File: config.mk
export PLATFORM = ihp-sg13g2
export DESIGN_NAME = timer_bank
export DESIGN_NICKNAME = d
export VERILOG_FILES = /design/src/rtl/timer_bank.sv
export SDC_FILE = /design/constraint.sdc
export NUM_CORES = 1
export LEC_CHECK = 0
export BUFFER_PORTS_ARGS = -buffer_cell sg13g2_buf_2
export CORE_ASPECT_RATIO = 0.7
export CORE_MARGIN = 24
export CORE_UTILIZATION = 40
export CTS_BUF_LIST = sg13g2_buf_4 sg13g2_buf_8 sg13g2_buf_16
export CTS_CLUSTER_SIZE = 6
export DETAILED_ROUTE_END_ITERATION = 12
export PLACE_DENSITY_LB_ADDON = 0.25
export SLEW_MARGIN = 10
export SYNTH_ARGS = -nofsm -noshare
export SYNTH_HDL_FRONTEND = slang
export SYNTH_SLANG_ARGS = --single-unit
File: constraint.sdc
create_clock -name clk -period 4.7 [get_ports clk]
set_input_delay 0.235 -clock clk [delete_from_list [all_inputs] [get_ports clk]]
set_output_delay 0.235 -clock clk [all_outputs]
set_load 0.005 [all_outputs]
File: src/rtl/timer_bank.sv
// rtl/timer_bank.sv - multi-channel programmable interval timer bank on the bridge bus
// Each channel: IDLE/LOAD/COUNT/INT FSM, clock prescaler, maskable W1C pending flag.
module timer_bank #(
  parameter int          CHANNELS  = 2,
  parameter int          WIDTH     = 32,
  parameter logic [31:0] BASE_ADDR = 32'h0000_7F00
) (
  input  logic                clk,
  input  logic                reset,
  input  logic [31:0]         addr,
  input  logic [31:0]         wdata,
  input  logic [3:0]          we,
  output logic [31:0]         rdata,
  output logic [CHANNELS-1:0] irq
);
  typedef enum logic [1:0] {S_IDLE, S_LOAD, S_COUNT, S_INT} state_e;

  logic [CHANNELS-1:0][31:0] rd_ch;
  logic [1:0]                unused_addr;

  assign unused_addr = addr[1:0];

  function automatic logic [31:0] merge_bytes(input logic [31:0] old_v,
                                              input logic [31:0] new_v,
                                              input logic [3:0]  be);
    logic [31:0] r;
    r = old_v;
    for (int b = 0; b < 4; b++) begin
      if (be[b]) r[8*b +: 8] = new_v[8*b +: 8];
    end
    return r;
  endfunction

  for (genvar i = 0; i < CHANNELS; i++) begin : g_ch
    localparam logic [31:0] CH_BASE = BASE_ADDR + 32'(16 * i);

    state_e           state_q, state_d;
    logic             en_q, en_d, im_q, im_d, pend_q, pend_d, pend_set;
    logic [1:0]       mode_q, mode_d;
    logic [7:0]       presc_q, presc_d, pcnt_q, pcnt_d;
    logic [WIDTH-1:0] preset_q, preset_d, count_q, count_d;
    logic             hit, wr_ctrl, wr_preset;
    logic [31:0]      ctrl_rd;

    assign hit       = (addr[31:4] == CH_BASE[31:4]);
    assign wr_ctrl   = hit && (addr[3:2] == 2'd0) && (we != 4'd0);
    assign wr_preset = hit && (addr[3:2] == 2'd1) && (we != 4'd0);
    assign ctrl_rd   = {16'd0, presc_q, 3'd0, pend_q, im_q, mode_q, en_q};
    assign irq[i]    = pend_q & im_q;
    assign rd_ch[i]  = !hit                ? 32'd0 :
                       (addr[3:2] == 2'd0) ? ctrl_rd :
                       (addr[3:2] == 2'd1) ? 32'(preset_q) :
                       (addr[3:2] == 2'd2) ? 32'(count_q) : 32'd0;

    always_comb begin
      en_d     = en_q;
      mode_d   = mode_q;
      im_d     = im_q;
      presc_d  = presc_q;
      preset_d = preset_q;
      pend_d   = pend_q;
      state_d  = state_q;
      count_d  = count_q;
      pcnt_d   = pcnt_q;
      pend_set = 1'b0;

      // A software EN write in the same cycle overrides the one-shot self-clear
      if (state_q == S_INT && mode_q != 2'b01) en_d = 1'b0;
      if (wr_ctrl && we[0]) begin
        en_d   = wdata[0];
        mode_d = wdata[2:1];
        im_d   = wdata[3];
      end
      if (wr_ctrl && we[1]) presc_d = wdata[15:8];
      if (wr_preset) preset_d = WIDTH'(merge_bytes(32'(preset_q), wdata, we));

      case (state_q)
        S_IDLE:  if (en_d) state_d = S_LOAD;
        S_LOAD: begin
          count_d = preset_q;
          pcnt_d  = 8'd0;
          state_d = S_COUNT;
        end
        S_COUNT: begin
          if (count_q == '0) begin
            state_d  = S_INT;
            pend_set = 1'b1;
          end else if (pcnt_q == presc_q) begin
            count_d = count_q - WIDTH'(1);
            pcnt_d  = 8'd0;
          end else begin
            pcnt_d = pcnt_q + 8'd1;
          end
        end
        S_INT:   state_d = (mode_q == 2'b01) ? S_LOAD : S_IDLE;
        default: state_d = S_IDLE;
      endcase

      if (!en_d) begin
        state_d  = S_IDLE;
        count_d  = count_q;
        pcnt_d   = pcnt_q;
        pend_set = 1'b0;
      end

      // Hardware set wins over a same-cycle W1C
      if (wr_ctrl && we[0] && wdata[4]) pend_d = 1'b0;
      if (pend_set) pend_d = 1'b1;
    end

    always_ff @(posedge clk or posedge reset) begin
      if (reset) begin
        state_q  <= S_IDLE;
        en_q     <= 1'b0;
        mode_q   <= 2'b00;
        im_q     <= 1'b0;
        pend_q   <= 1'b0;
        presc_q  <= 8'd0;
        pcnt_q   <= 8'd0;
        preset_q <= '0;
        count_q  <= '0;
      end else begin
        state_q  <= state_d;
        en_q     <= en_d;
        mode_q   <= mode_d;
        im_q     <= im_d;
        pend_q   <= pend_d;
        presc_q  <= presc_d;
        pcnt_q   <= pcnt_d;
        preset_q <= preset_d;
        count_q  <= count_d;
      end
    end
  end

  always_comb begin
    rdata = 32'd0;
    for (int c = 0; c < CHANNELS; c++) rdata = rdata | rd_ch[c];
  end
endmodule

==> out/results.env, run 1 <==
RUN_STATUS='finished with violations'
FAILING_CHECKS='max-fanout violations'
DESIGN.FINAL.NETS=1343
SLEW_VIOLATIONS=0
CORE_AREA_UM2=45700
SYNTH_TOP_CELLS_BY_COUNT='174 x dfrbpq_1, 155 x o21ai_1, 110 x mux2_1'
R2R_SETUP_SLACK_NS=2.38
CTS_SETUP_BUFFERS=0
COUNT_OF_NETS_LEFT_WITH_ANTENNA_VIOLATIONS_AFTER_DETAIL_ROUTING=0
FINALSETUPVIOLATIONS=0
MAX_SLEW.WORST_PIN.SLEW_NS=1.06
MAX-CLOCK-PATH-BUFFERS=3
DRIVE_ABOVE_1_SHARE_PCT=13.2
POST-ROUTE-UTIL_PCT=45.5
NETLIST-CELL-TYPE-COUNT=38
SYNTHESIS.AREA_UM2=18600
FLOORPLAN.DIE.WIDTH_UM=305
PLACEMENT.SETUP.WORST_SLACK_NS=2.28
SETUP.WORST_PATH.CLASS='input port to output pin'
GR-MAX-USAGE-LAYER='Metal2'
TIMING.CRITICAL_PATH.SLOWEST_STAGE_CELL='nor4_1'
WORST_HOLD_PATH_TYPE='input port to flip-flop'
CTS.ROOT.BUFFER_CELL='buf_8'
CELLLEAKAGEPOWER_nW=1670
ROUTE.VIAS.TOTAL=8898
NUMCTSBUFFERS=49
SYNTH-WARNING-COUNT=1
YS_DOMINANT_REG_CELL='dfrbpq_1'
POSTCTSHOLDBUFS=0
GRT_USE_METAL3_PCT=15.3
SETUP_TOTAL_NEGATIVE_SLACK_NS=0
CTS_TREE='built'
CLKLATENCYLATEPIN_NS=0.38
ROUTE.FINAL.WIRE_LENGTH_UM=44400
WORSTSETUPSTARTPOINTTYPE='input port'
ANTENNADIODECOUNT=0
WORST-ENDPOINT-REQUIRED_NS=4.47
WORSTPATHMAXFANOUT=8
R2R-START='g_ch[0].count_q[29]$_DFFE_PP0P_'
CP.BUFFERS_INVERTERS=3
CAP_VIOL_MAX_COUNT=0
POST-ROUTE-PERIOD-UTIL_PCT=51.9
SYNTH-SEQ-AREA-SHARE_PCT=45.9
GRT_SETUP_UNREPAIRED='no'
PORT_BUFFERS=101
INITIALDRTVIOLATIONCOUNT=498
DRT-WIRELENGTH-PER-CELL_UM=34.5
AVGSYNTHCELLAREA_UM2=16.6
DIE_AREA_UM2=69700
DRTPASS1ITERATIONS=5
CPPEAKSTAGEDELAY_NS=0.80
IO_PINS=104
CTS.REPAIR.RESIZED=0
TIMING.REG2REG.WORST_PATH_DEPTH=10
CRIT_FAMILY='simple AND/OR/NAND/NOR gates'
DP_HPWL_UM=35100
YOSYSMOSTFREQUENTCELL='dfrbpq_1'
AREA_GROWTH_SYN_TO_LAYOUT_PCT=12.0
GRT_PASS1_VIAS=9333
RR_ENDPOINT='g_ch[0].count_q[31]$_DFFE_PP0P_'
SLEW-LIMIT-HEADROOM_PCT=57.9
SYNTH.TOP_CELL.AREA_SHARE_PCT=45.9
CTS.HTREE.LEVELS=5
CRIT_END='rdata[27]'
PATH_DEPTH=8
WIRE_LENGTH_OF_THE_FIRST_GLOBAL_ROUTING_PASS_UM=66400
GRT_ANTENNA_BEFORE_REPAIR=0
GRT_UTIL_METAL2_PCT=18.0
FINALWEIGHTEDCONGESTION=0.559
VIASPERCELL=6.92
PWR_DENSITY_CELL_nW_PER_UM2=172
SYNTH_NETS=1190
TIMING.CRITICAL_PATH.CELLS='buf_2 > or4_1 > or4_1 > nor4_1 > buf_1 > nand2b_1 > o21ai_1 > buf_2'
INITIAL_UTILIZATION_PCT=40.6
TAP_CELLS=0
CLKSINKCOUNT=174
POSTSYNTHCELLCOUNT=1120
GRT_START_MAX_NET_PINS=17
CTS.REPORTEDPATHS.CLKPINSLEW_NS=0.03
SYNTH_SEQ_CELLS=174
GRT_UTIL_METAL4_PCT=0.0372
DIE_Y_UM=228
CRIT_PATH_START='addr[15]'
FINALCRITICALPERIOD_NS=2.44
POST-ROUTE-WORST-SETUP-SLACK_NS=2.26
GLOBALROUTEOVERFLOWTOTAL=0
YS_TOP_CELLS_BY_AREA='dfrbpq_1 46%, mux2_1 11%, o21ai_1 7.6%'
REPORT.FINAL.HOLD_VIOL_COUNT=0
MAX_FANOUT_VIOLATION_COUNT=1
POST-ROUTE-DRC-COUNT=0
FIN_SKEW_NS=0.00536
FLOORPLAN.ROWS=47
CRIT_PATH_END_KIND='output pin'
GRT_UTIL_ALL_LAYERS_PCT=8.28
MAXCLOCKFREQUENCY_MHz=410
WORSTPATHARRIVAL_NS=2.20
IRDROPWORSTVDD_uV=2140
YOSYS.AREA.TOP_TYPE='dfrbpq_1'
-- sequential cells by signal, indices dropped and copies added (netlist names) --
| register | flops |
|---|---|
| g_ch.count_q | 64 |
| g_ch.en_q | 2 |
| g_ch.im_q | 2 |
| g_ch.mode_q | 4 |
| g_ch.pcnt_q | 16 |
| g_ch.pend_q | 2 |
| g_ch.presc_q | 16 |
| g_ch.preset_q | 64 |
| g_ch.state_q | 4 |
-- report_power, final --
part / internal (mW) / switching [mW]
Combinational: 0.0341 / 0.0624
Sequential: 1.96 / 0.0000000168
Clock: 1.02 / 0.505
Total: 3.01 / 0.568
-- worst min path at each step --
stage / cells past startpoint / end / startpoint / slack [ns]
floorplan: 2 / g_ch[0].preset_q[0]$_DFFE_PP0P_ / g_ch[0].preset_q[0]$_DFFE_PP0P_ / 0.27
global placement: 2 / g_ch[1].count_q[7]$_DFFE_PP0P_ / g_ch[1].count_q[7]$_DFFE_PP0P_ / 0.30
detailed placement: 2 / g_ch[0].preset_q[0]$_DFFE_PP0P_ / g_ch[0].preset_q[0]$_DFFE_PP0P_ / 0.30
CTS: 2 / g_ch[1].preset_q[29]$_DFFE_PP0P_ / wdata[29] / 0.03
global route: 2 / g_ch[1].preset_q[29]$_DFFE_PP0P_ / wdata[29] / 0.03
finish: 2 / g_ch[1].preset_q[29]$_DFFE_PP0P_ / wdata[29] / 0.06
-- area by class of cell --
class / instances / area (um^2)
Clock buffer: 49 / 1500
Clock inverter: 14 / 76.2
Fill cell: 2724 / 24900
Inverter: 48 / 267
Multi-Input combinational cell: 790 / 8710
Sequential cell: 174 / 8520
Timing Repair Buffer: 210 / 1710
-- logic make-up after synthesis --
logic type,synth area share (%)
compound gates,18.0
simple gates,16.8
flops,45.9
buf+inv,7.14
mux,10.8
xor+xnor,1.33
-- metal layers --
layer,routed length [um],part of all wire [%]
Metal2,20900,47
Metal3,22600,51
Metal4,774,1.7
Metal5,52,0.12
-- cells in the final DEF (no fill, tap or decap), types with 16 or more instances in the layout --
cell,count
buf_1,109
nand3_1,42
buf_8,33
buf_16,16
and2_1,20
a221oi_1,27
a21oi_1,69
mux2_1,110
nand2b_1,37
nand2_1,46
dfrbpq_1,174
buf_2,101
inv_1,61
o21ai_1,155
nor3_1,36
nor2_1,51
a22oi_1,67
-- metrics by stage --
| step | instance area, um^2 | power [mW] | hold slack, ns | instances |
|---|---|---|---|---|
| detailed placement | 19200 | 2.07 | 0.297 | 1222 |
| floorplan | 18600 | 2.04 | 0.273 | 1120 |
| global route | 20800 | 3.66 | 0.0275 | 1285 |
| finish | 20800 | 3.58 | 0.0560 | 1285 |
| global placement | 19200 | 2.07 | 0.304 | 1222 |
| CTS | 20800 | 3.59 | 0.0275 | 1285 |
No activity file was read; power rests on OpenSTA's default activity.
==> inputs of run 2 (changes only) <==
clock period = 1.95 ns   (was 4.7 ns; I/O delays follow)
==> run 2 against run 1 <==
- the run still ends with max-fanout violations unresolved
- global-route usage increased by 0.35 points
- combinational power increased to 3.0 times the previous value
- register-to-register slack got worse by 2.2 ns
- clock power increased by 140%
- critical path depth increased by 1
- die area unchanged
- final cell count increased by 7.2%
- flip-flop and latch count unchanged
- largest cell class unchanged
- largest power group unchanged
==> out/results.env, run 2 (same netlist as run 1, synthesis figures left out) <==
POST-ROUTE-PERIOD-UTIL_PCT=93.4
HOLD_PATH_DEPTH=6  # was 2
ROUTE.VIAS.TOTAL=9254  # was 8,898
TIMING.REG2REG.WORST_PATH_DEPTH=11  # was 10
POST-ROUTE-WORST-SETUP-SLACK_NS=0.130  # was 2.26 ns
CAP_VIOL_MAX_COUNT=0  # unchanged
CLKSINKCOUNT=174  # unchanged
GLOBALROUTEOVERFLOWTOTAL=0  # unchanged
SETUP.WORST_PATH.CLASS='input port to output pin'  # unchanged
TOP_REGS='g_ch.count_q (64), g_ch.preset_q (64)'  # unchanged
IRDROPWORSTVDD_uV=6470  # was 2140 uV
FINALSETUPVIOLATIONS=0  # unchanged
IO_PINS=104  # unchanged
FLOORPLAN.DIE.WIDTH_UM=305  # unchanged
DP_HPWL_UM=36300  # was 35,100 um
PLACEMENT.SETUP.WORST_SLACK_NS=0.0985  # was 2.28 ns
FIN_SKEW_NS=0.0114  # was 0.00536 ns
AREA_GROWTH_SYN_TO_LAYOUT_PCT=18.0  # was 12.0%
COUNT_OF_NETS_LEFT_WITH_ANTENNA_VIOLATIONS_AFTER_DETAIL_ROUTING=0  # unchanged
CTS_TREE='built'  # unchanged
MAXCLOCKFREQUENCY_MHz=549
DRT-WIRELENGTH-PER-CELL_UM=33.5  # was 34.5 um
DIE_Y_UM=228  # unchanged
CTS.REPORTEDPATHS.CLKPINSLEW_NS=0.03  # about the same
DRTPASS1ITERATIONS=5  # unchanged
GRT_ANTENNA_BEFORE_REPAIR=0  # unchanged
ANTENNADIODECOUNT=0  # unchanged
PORT_BUFFERS=101  # unchanged
TAP_CELLS=0  # unchanged
DIE_AREA_UM2=69700  # unchanged
WORSTPATHARRIVAL_NS=1.72  # was 2.20 ns
MOST-COMMON-LAYOUT-CELLS='174 x dfrbpq_1, 155 x o21ai_1, 140 x buf_1'  # was 174 x dfrbpq_1, 155 x o21ai_1, 110 x mux2_1
GRT_PASS1_VIAS=9653  # was 9,333
NUMCTSBUFFERS=49  # unchanged
WORSTPATHMAXFANOUT=7  # was 8
DRIVE_ABOVE_1_SHARE_PCT=14.4  # was 13.2%
INITIAL_UTILIZATION_PCT=40.6  # unchanged
CTS.REPAIR.RESIZED=0  # unchanged
MAX_SLEW.WORST_PIN.SLEW_NS=0.462  # was 1.06 ns
GRT_SETUP_UNREPAIRED='no'  # unchanged
CRIT_PATH_END_KIND='output pin'  # unchanged
MAX-CLOCK-PATH-BUFFERS=3  # unchanged
POST-ROUTE-DRC-COUNT=0  # unchanged
REPORT.FINAL.HOLD_VIOL_COUNT=0  # unchanged
LAYOUT.CELLS.MOST_COMMON='dfrbpq_1'  # unchanged
WIRE_LENGTH_OF_THE_FIRST_GLOBAL_ROUTING_PASS_UM=69100  # was 66,400 um
CELLLEAKAGEPOWER_nW=1630  # was 1670 nW
RUN_STATUS='finished with violations'  # unchanged
CORE_AREA_UM2=45700  # unchanged
FAILING_CHECKS='max-fanout violations'  # unchanged
SLEW-LIMIT-HEADROOM_PCT=81.6  # was 57.9%
WORST-ENDPOINT-REQUIRED_NS=1.85  # was 4.47 ns
GRT_UTIL_ALL_LAYERS_PCT=8.63  # was 8.28%
PWR_DENSITY_CELL_nW_PER_UM2=398  # was 172 nW/um^2
ROUTE.FINAL.WIRE_LENGTH_UM=46200  # was 44,400 um
WORST_HOLD_MARGIN_NS=0.137  # was 0.0560 ns
CTS.ROOT.BUFFER_CELL='buf_8'  # unchanged
DESIGN.FINAL.NETS=1435  # was 1,343
FLOORPLAN.ROWS=47  # unchanged
VIASPERCELL=6.72  # was 6.92
MAX_FANOUT_VIOLATION_COUNT=1  # unchanged
SLEW_VIOLATIONS=0  # unchanged
GRT_START_MAX_NET_PINS=17  # unchanged
CTS.HTREE.LEVELS=5  # unchanged
SETUP_TOTAL_NEGATIVE_SLACK_NS=0  # unchanged
FINALCRITICALPERIOD_NS=1.82
WORSTSETUPSTARTPOINTTYPE='input port'  # unchanged
CLKLATENCYLATEPIN_NS=0.38  # about the same
INITIALDRTVIOLATIONCOUNT=514  # was 498
FINALWEIGHTEDCONGESTION=0.565  # was 0.559
WORST_HOLD_PATH_TYPE='input port to flip-flop'  # unchanged
-- run 2: changes by cell type in the layout (fill, tap and decap cells not counted) --
cell / previous run / this run
buf_1: 109 / 140
buf_2: 101 / 120
buf_4: 0 / 5
inv_1: 61 / 60
buf_8: 33 / 37
dlygate4sd3_1: 0 / 33
inv_2: 0 / 1
-- run 2: per-layer routing --
layer	up-vias	share of wire (%)	routed length (um)	GRT usage (%)
Metal1	4690	-	-	-
Metal2	4377	47	21700	18.9
Metal3	185	51	23400	15.9
Metal4	2	2.2	1030	0.0435
Metal5	-	0.026	12	0
-- run 2: worst paths after layout --
kind,to,from,slack (ns)
hold reg to reg,g_ch[0].preset_q[0]$_DFFE_PP0P_,g_ch[0].preset_q[0]$_DFFE_PP0P_,0.32
min in group asynchronous,g_ch[0].count_q[8]$_DFFE_PP0P_,reset,0.16
setup reg to reg,g_ch[0].count_q[2]$_DFFE_PP0P_,g_ch[0].count_q[9]$_DFFE_PP0P_,0.19
hold / removal,g_ch[0].en_q$_DFF_PP0_,addr[24],0.14
max in group asynchronous,g_ch[0].preset_q[20]$_DFFE_PP0P_,reset,1.29
setup / recovery,rdata[30],addr[15],0.13
-- run 2: final cells by class --
type,instances,area (um^2)
flip-flops and latches,174,8520
repair buffers,302,2810
clock inverters,14,76.2
fillers,2631,23800
inverters,48,269
multi-input cells,790,8710
clock buffers,49,1500
-- run 2: critical path, stage by stage --
cell,delay [ns]
buf_2,0.06
or4_1,0.21
or4_1,0.20
nor4_1,0.37
buf_1,0.27
buf_1,0.20
nand2b_1,0.10
o21ai_1,0.08
buf_2,0.14
-- run 2: through the flow --
stage	power, mW	cells	util, %	area, um^2
2_1_floorplan	4.88	1120	-	18600
3_3_place_gp	5.00	1281	43.3	19800
3_5_place_dp	5.01	1281	43.3	19800
4_1_cts	8.72	1377	47.9	21900
5_1_grt	8.92	1377	47.9	21900
6_report	8.71	1377	47.9	21900
-- run 2: where the power goes --
part / internal (mW) / switching (mW) / total (mW)
Clock: 2.46 / 1.24 / 3.70
Sequential: 4.72 / 0.0000000404 / 4.72
Combinational: 0.126 / 0.159 / 0.285
-- run 2: timing repair --
action | in CTS | in global routing
setup buffers | 0 | 0
hold buffers | 33 | 0
endpoints found under the hold margin | 87 | 0
==> inputs of run 3 (changes only) <==
--- a/constraint.sdc
+++ b/constraint.sdc
@@ -3,2 +3,2 @@
 set_output_delay 0.0975 -clock clk [all_outputs]
-set_load 0.005 [all_outputs]
+set_load 0.1 [all_outputs]
==> run 3 against run 2 <==
- the flow still finishes with violations (max-fanout violations)
- worst setup slack improved by 0.053 ns
- worst hold slack got worse by 0.068 ns
- global-route usage is 0.29 points lower
- fmax rose by 3.0%
- cell area is 3.9% higher
- clock power down 1%
- sequential power hardly changed
- first-iteration DRC count down 11%
- flip-flop and latch count is the same
- via count fell by 0.44%
- critical path depth decreased by 1
- largest power group unchanged
==> out/results.env, run 3 (same netlist as run 1, synthesis figures left out) <==
INITIAL_UTILIZATION_PCT=40.6  # unchanged
SLEW_VIOLATIONS=0  # unchanged
POST-ROUTE-DRC-COUNT=0  # unchanged
DRIVE_ABOVE_1_SHARE_PCT=14.2  # was 14.4%
GR-MAX-USAGE-LAYER='Metal2'  # unchanged
ROUTE.VIAS.TOTAL=9213  # was 9,254
GRT_USE_METAL3_PCT=15.6  # was 15.9%
CLKLATENCYLATEPIN_NS=0.38  # about the same
LAYOUT.CELLS.MOST_COMMON='dfrbpq_1'  # unchanged
CTS.REPAIR.RESIZED=0  # unchanged
WORSTPATHARRIVAL_NS=1.67  # was 1.72 ns
CORE_AREA_UM2=45700  # unchanged
MOST-COMMON-LAYOUT-CELLS='174 x dfrbpq_1, 155 x o21ai_1, 140 x buf_1'  # unchanged
DRT-WIRELENGTH-PER-CELL_UM=32.6  # was 33.5 um
GRT_ANTENNA_BEFORE_REPAIR=0  # unchanged
GRT_SETUP_UNREPAIRED='no'  # unchanged
DP_CELLS=1277  # was 1,281
FINAL.FILL_COUNT=2602  # was 2,631
SETUP_TOTAL_NEGATIVE_SLACK_NS=0  # unchanged
FIN_SKEW_NS=0.00924  # was 0.0114 ns
POST-ROUTE-PERIOD-UTIL_PCT=90.6  # was 93.4%
CTS.REPORTEDPATHS.CLKPINSLEW_NS=0.03  # about the same
FLOORPLAN.DIE.WIDTH_UM=305  # unchanged
WIRE_LENGTH_OF_THE_FIRST_GLOBAL_ROUTING_PASS_UM=67200  # was 69,100 um
HOLD_PATH_DEPTH=4  # was 6
IO_PINS=104  # unchanged
RUN_STATUS='finished with violations'  # unchanged
GRT_UTIL_METAL4_PCT=0  # was 0.0435%
TIMING.REG2REG.WORST_PATH_DEPTH=12  # was 11
TOTAL_POWER_mW=8.67  # was 8.71 mW
GLOBALROUTEOVERFLOWTOTAL=0  # unchanged
FINALWEIGHTEDCONGESTION=0.559  # was 0.565
MAXCLOCKFREQUENCY_MHz=566  # was 549 MHz
WORSTPATHMAXFANOUT=8  # was 7
AREA_OF_THE_MULTI_INPUT_GATES_UM2=8710  # unchanged
FAILING_CHECKS='max-fanout violations'  # unchanged
DRTPASS1ITERATIONS=5  # unchanged
TAP_CELLS=0  # unchanged
SETUP.WORST_PATH.CLASS='input port to output pin'  # unchanged
MAX_FANOUT_VIOLATION_COUNT=1  # unchanged
WORST_HOLD_PATH_TYPE='input port to flip-flop'  # unchanged
GRT_PASS1_VIAS=9470  # was 9,653
NUMCTSBUFFERS=49  # unchanged
POST-ROUTE-WORST-SETUP-SLACK_NS=0.182  # was 0.130 ns
CAP_VIOL_MAX_COUNT=0  # unchanged
DIE_AREA_UM2=69700  # unchanged
ROUTE.FINAL.WIRE_LENGTH_UM=44800  # was 46,200 um
PWR_DENSITY_CELL_nW_PER_UM2=381  # was 398 nW/um^2
CRIT_PATH_END_KIND='output pin'  # unchanged
GRT_UTIL_METAL2_PCT=18.0  # was 18.9%
GRT_START_MAX_NET_PINS=17  # unchanged
PLACEMENT.SETUP.WORST_SLACK_NS=0.172  # was 0.0985 ns
INITIALDRTVIOLATIONCOUNT=457  # was 514
MAX_SLEW.WORST_PIN.SLEW_NS=0.494  # was 0.462 ns
MAX-CLOCK-PATH-BUFFERS=3  # unchanged
FINALSETUPVIOLATIONS=0  # unchanged
AREA_GROWTH_SYN_TO_LAYOUT_PCT=22.5  # was 18.0%
CELLLEAKAGEPOWER_nW=1600  # was 1630 nW
SLEW-LIMIT-HEADROOM_PCT=80.3  # was 81.6%
DESIGN.FINAL.NETS=1432  # was 1,435
CTS.ROOT.BUFFER_CELL='buf_8'  # unchanged
WORST_HOLD_MARGIN_NS=0.0692  # was 0.137 ns
ANTENNADIODECOUNT=0  # unchanged
REPORT.FINAL.HOLD_VIOL_COUNT=0  # unchanged
CLKSINKCOUNT=174  # unchanged
GRT_UTIL_ALL_LAYERS_PCT=8.35  # was 8.63%
CTS.HTREE.LEVELS=5  # unchanged
COUNT_OF_NETS_LEFT_WITH_ANTENNA_VIOLATIONS_AFTER_DETAIL_ROUTING=0  # unchanged
WORSTSETUPSTARTPOINTTYPE='input port'  # unchanged
PORT_BUFFERS=101  # unchanged
IRDROPWORSTVDD_uV=14100  # was 6470 uV
TOP_REGS='g_ch.count_q (64), g_ch.preset_q (64)'  # unchanged
AREA.SEQUENTIAL_UM2=8520  # unchanged
FINALCRITICALPERIOD_NS=1.77  # was 1.82 ns
DP_HPWL_UM=35500  # was 36,300 um
CTS_TREE='built'  # unchanged
FLOORPLAN.ROWS=47  # unchanged
WORST-ENDPOINT-REQUIRED_NS=1.85  # about the same
VIASPERCELL=6.71  # was 6.72
DIE_Y_UM=228  # unchanged
FINISH.CELL_COUNT_WITHOUT_FILLERS=1374  # was 1,377
[run 3: metrics by stage]
stage	util, %	instance area [um^2]
6_report	49.8	22700
2_1_floorplan	-	18600
3_3_place_gp	45.1	20600
3_5_place_dp	45.1	20600
5_1_grt	49.8	22700
4_1_cts	49.7	22700
[run 3: where the power goes]
group | internal (mW) | switching (mW)
clock | 2.46 | 1.21
combinational | 0.124 | 0.160
sequential | 4.72 | 0.0000000381
total | 7.30 | 1.37
[run 3: final cells by class]
type                            instances  area share, %
Clock inverter                         14          0.335
Multi-Input combinational cell        790           38.3
Clock buffer                           49           6.61
Sequential cell                       174           37.5
Inverter                               48           1.18
Timing Repair Buffer                  299           16.1
[run 3: per-layer routing]
layer	routed length (um)	part of all wire [%]
Metal3	23000	51
Metal4	989	2.2
Metal2	20800	46
Metal5	2	0.0045
[run 3: final timing paths]
path | to | slack (ns) | start
worst max-delay path | rdata[13] | 0.18 | addr[3]
worst min-delay path | g_ch[0].preset_q[4]$_DFFE_PP0P_ | 0.07 | we[0]
worst max register to register | g_ch[0].count_q[15]$_DFFE_PP0P_ | 0.19 | g_ch[0].count_q[8]$_DFFE_PP0P_
worst min register to register | g_ch[1].count_q[13]$_DFFE_PP0P_ | 0.32 | g_ch[1].count_q[13]$_DFFE_PP0P_
max in group asynchronous | g_ch[0].count_q[20]$_DFFE_PP0P_ | 0.90 | reset
min in group asynchronous | g_ch[0].pcnt_q[7]$_DFFE_PP0P_ | 0.39 | reset
[run 3: critical path, cell delays in order]
cell and delay, ns:
buf_2 0.08, buf_1 0.24, buf_1 0.27, buf_1 0.27, mux2_1 0.22, a221oi_1 0.17
nor3_1 0.10, buf_2 0.21
[run 3: repair_timing]
action	CTS	global route
endpoints found under the setup margin	0	2
hold endpoints to repair	87	1
setup buffers	0	1
hold buffers	32	1
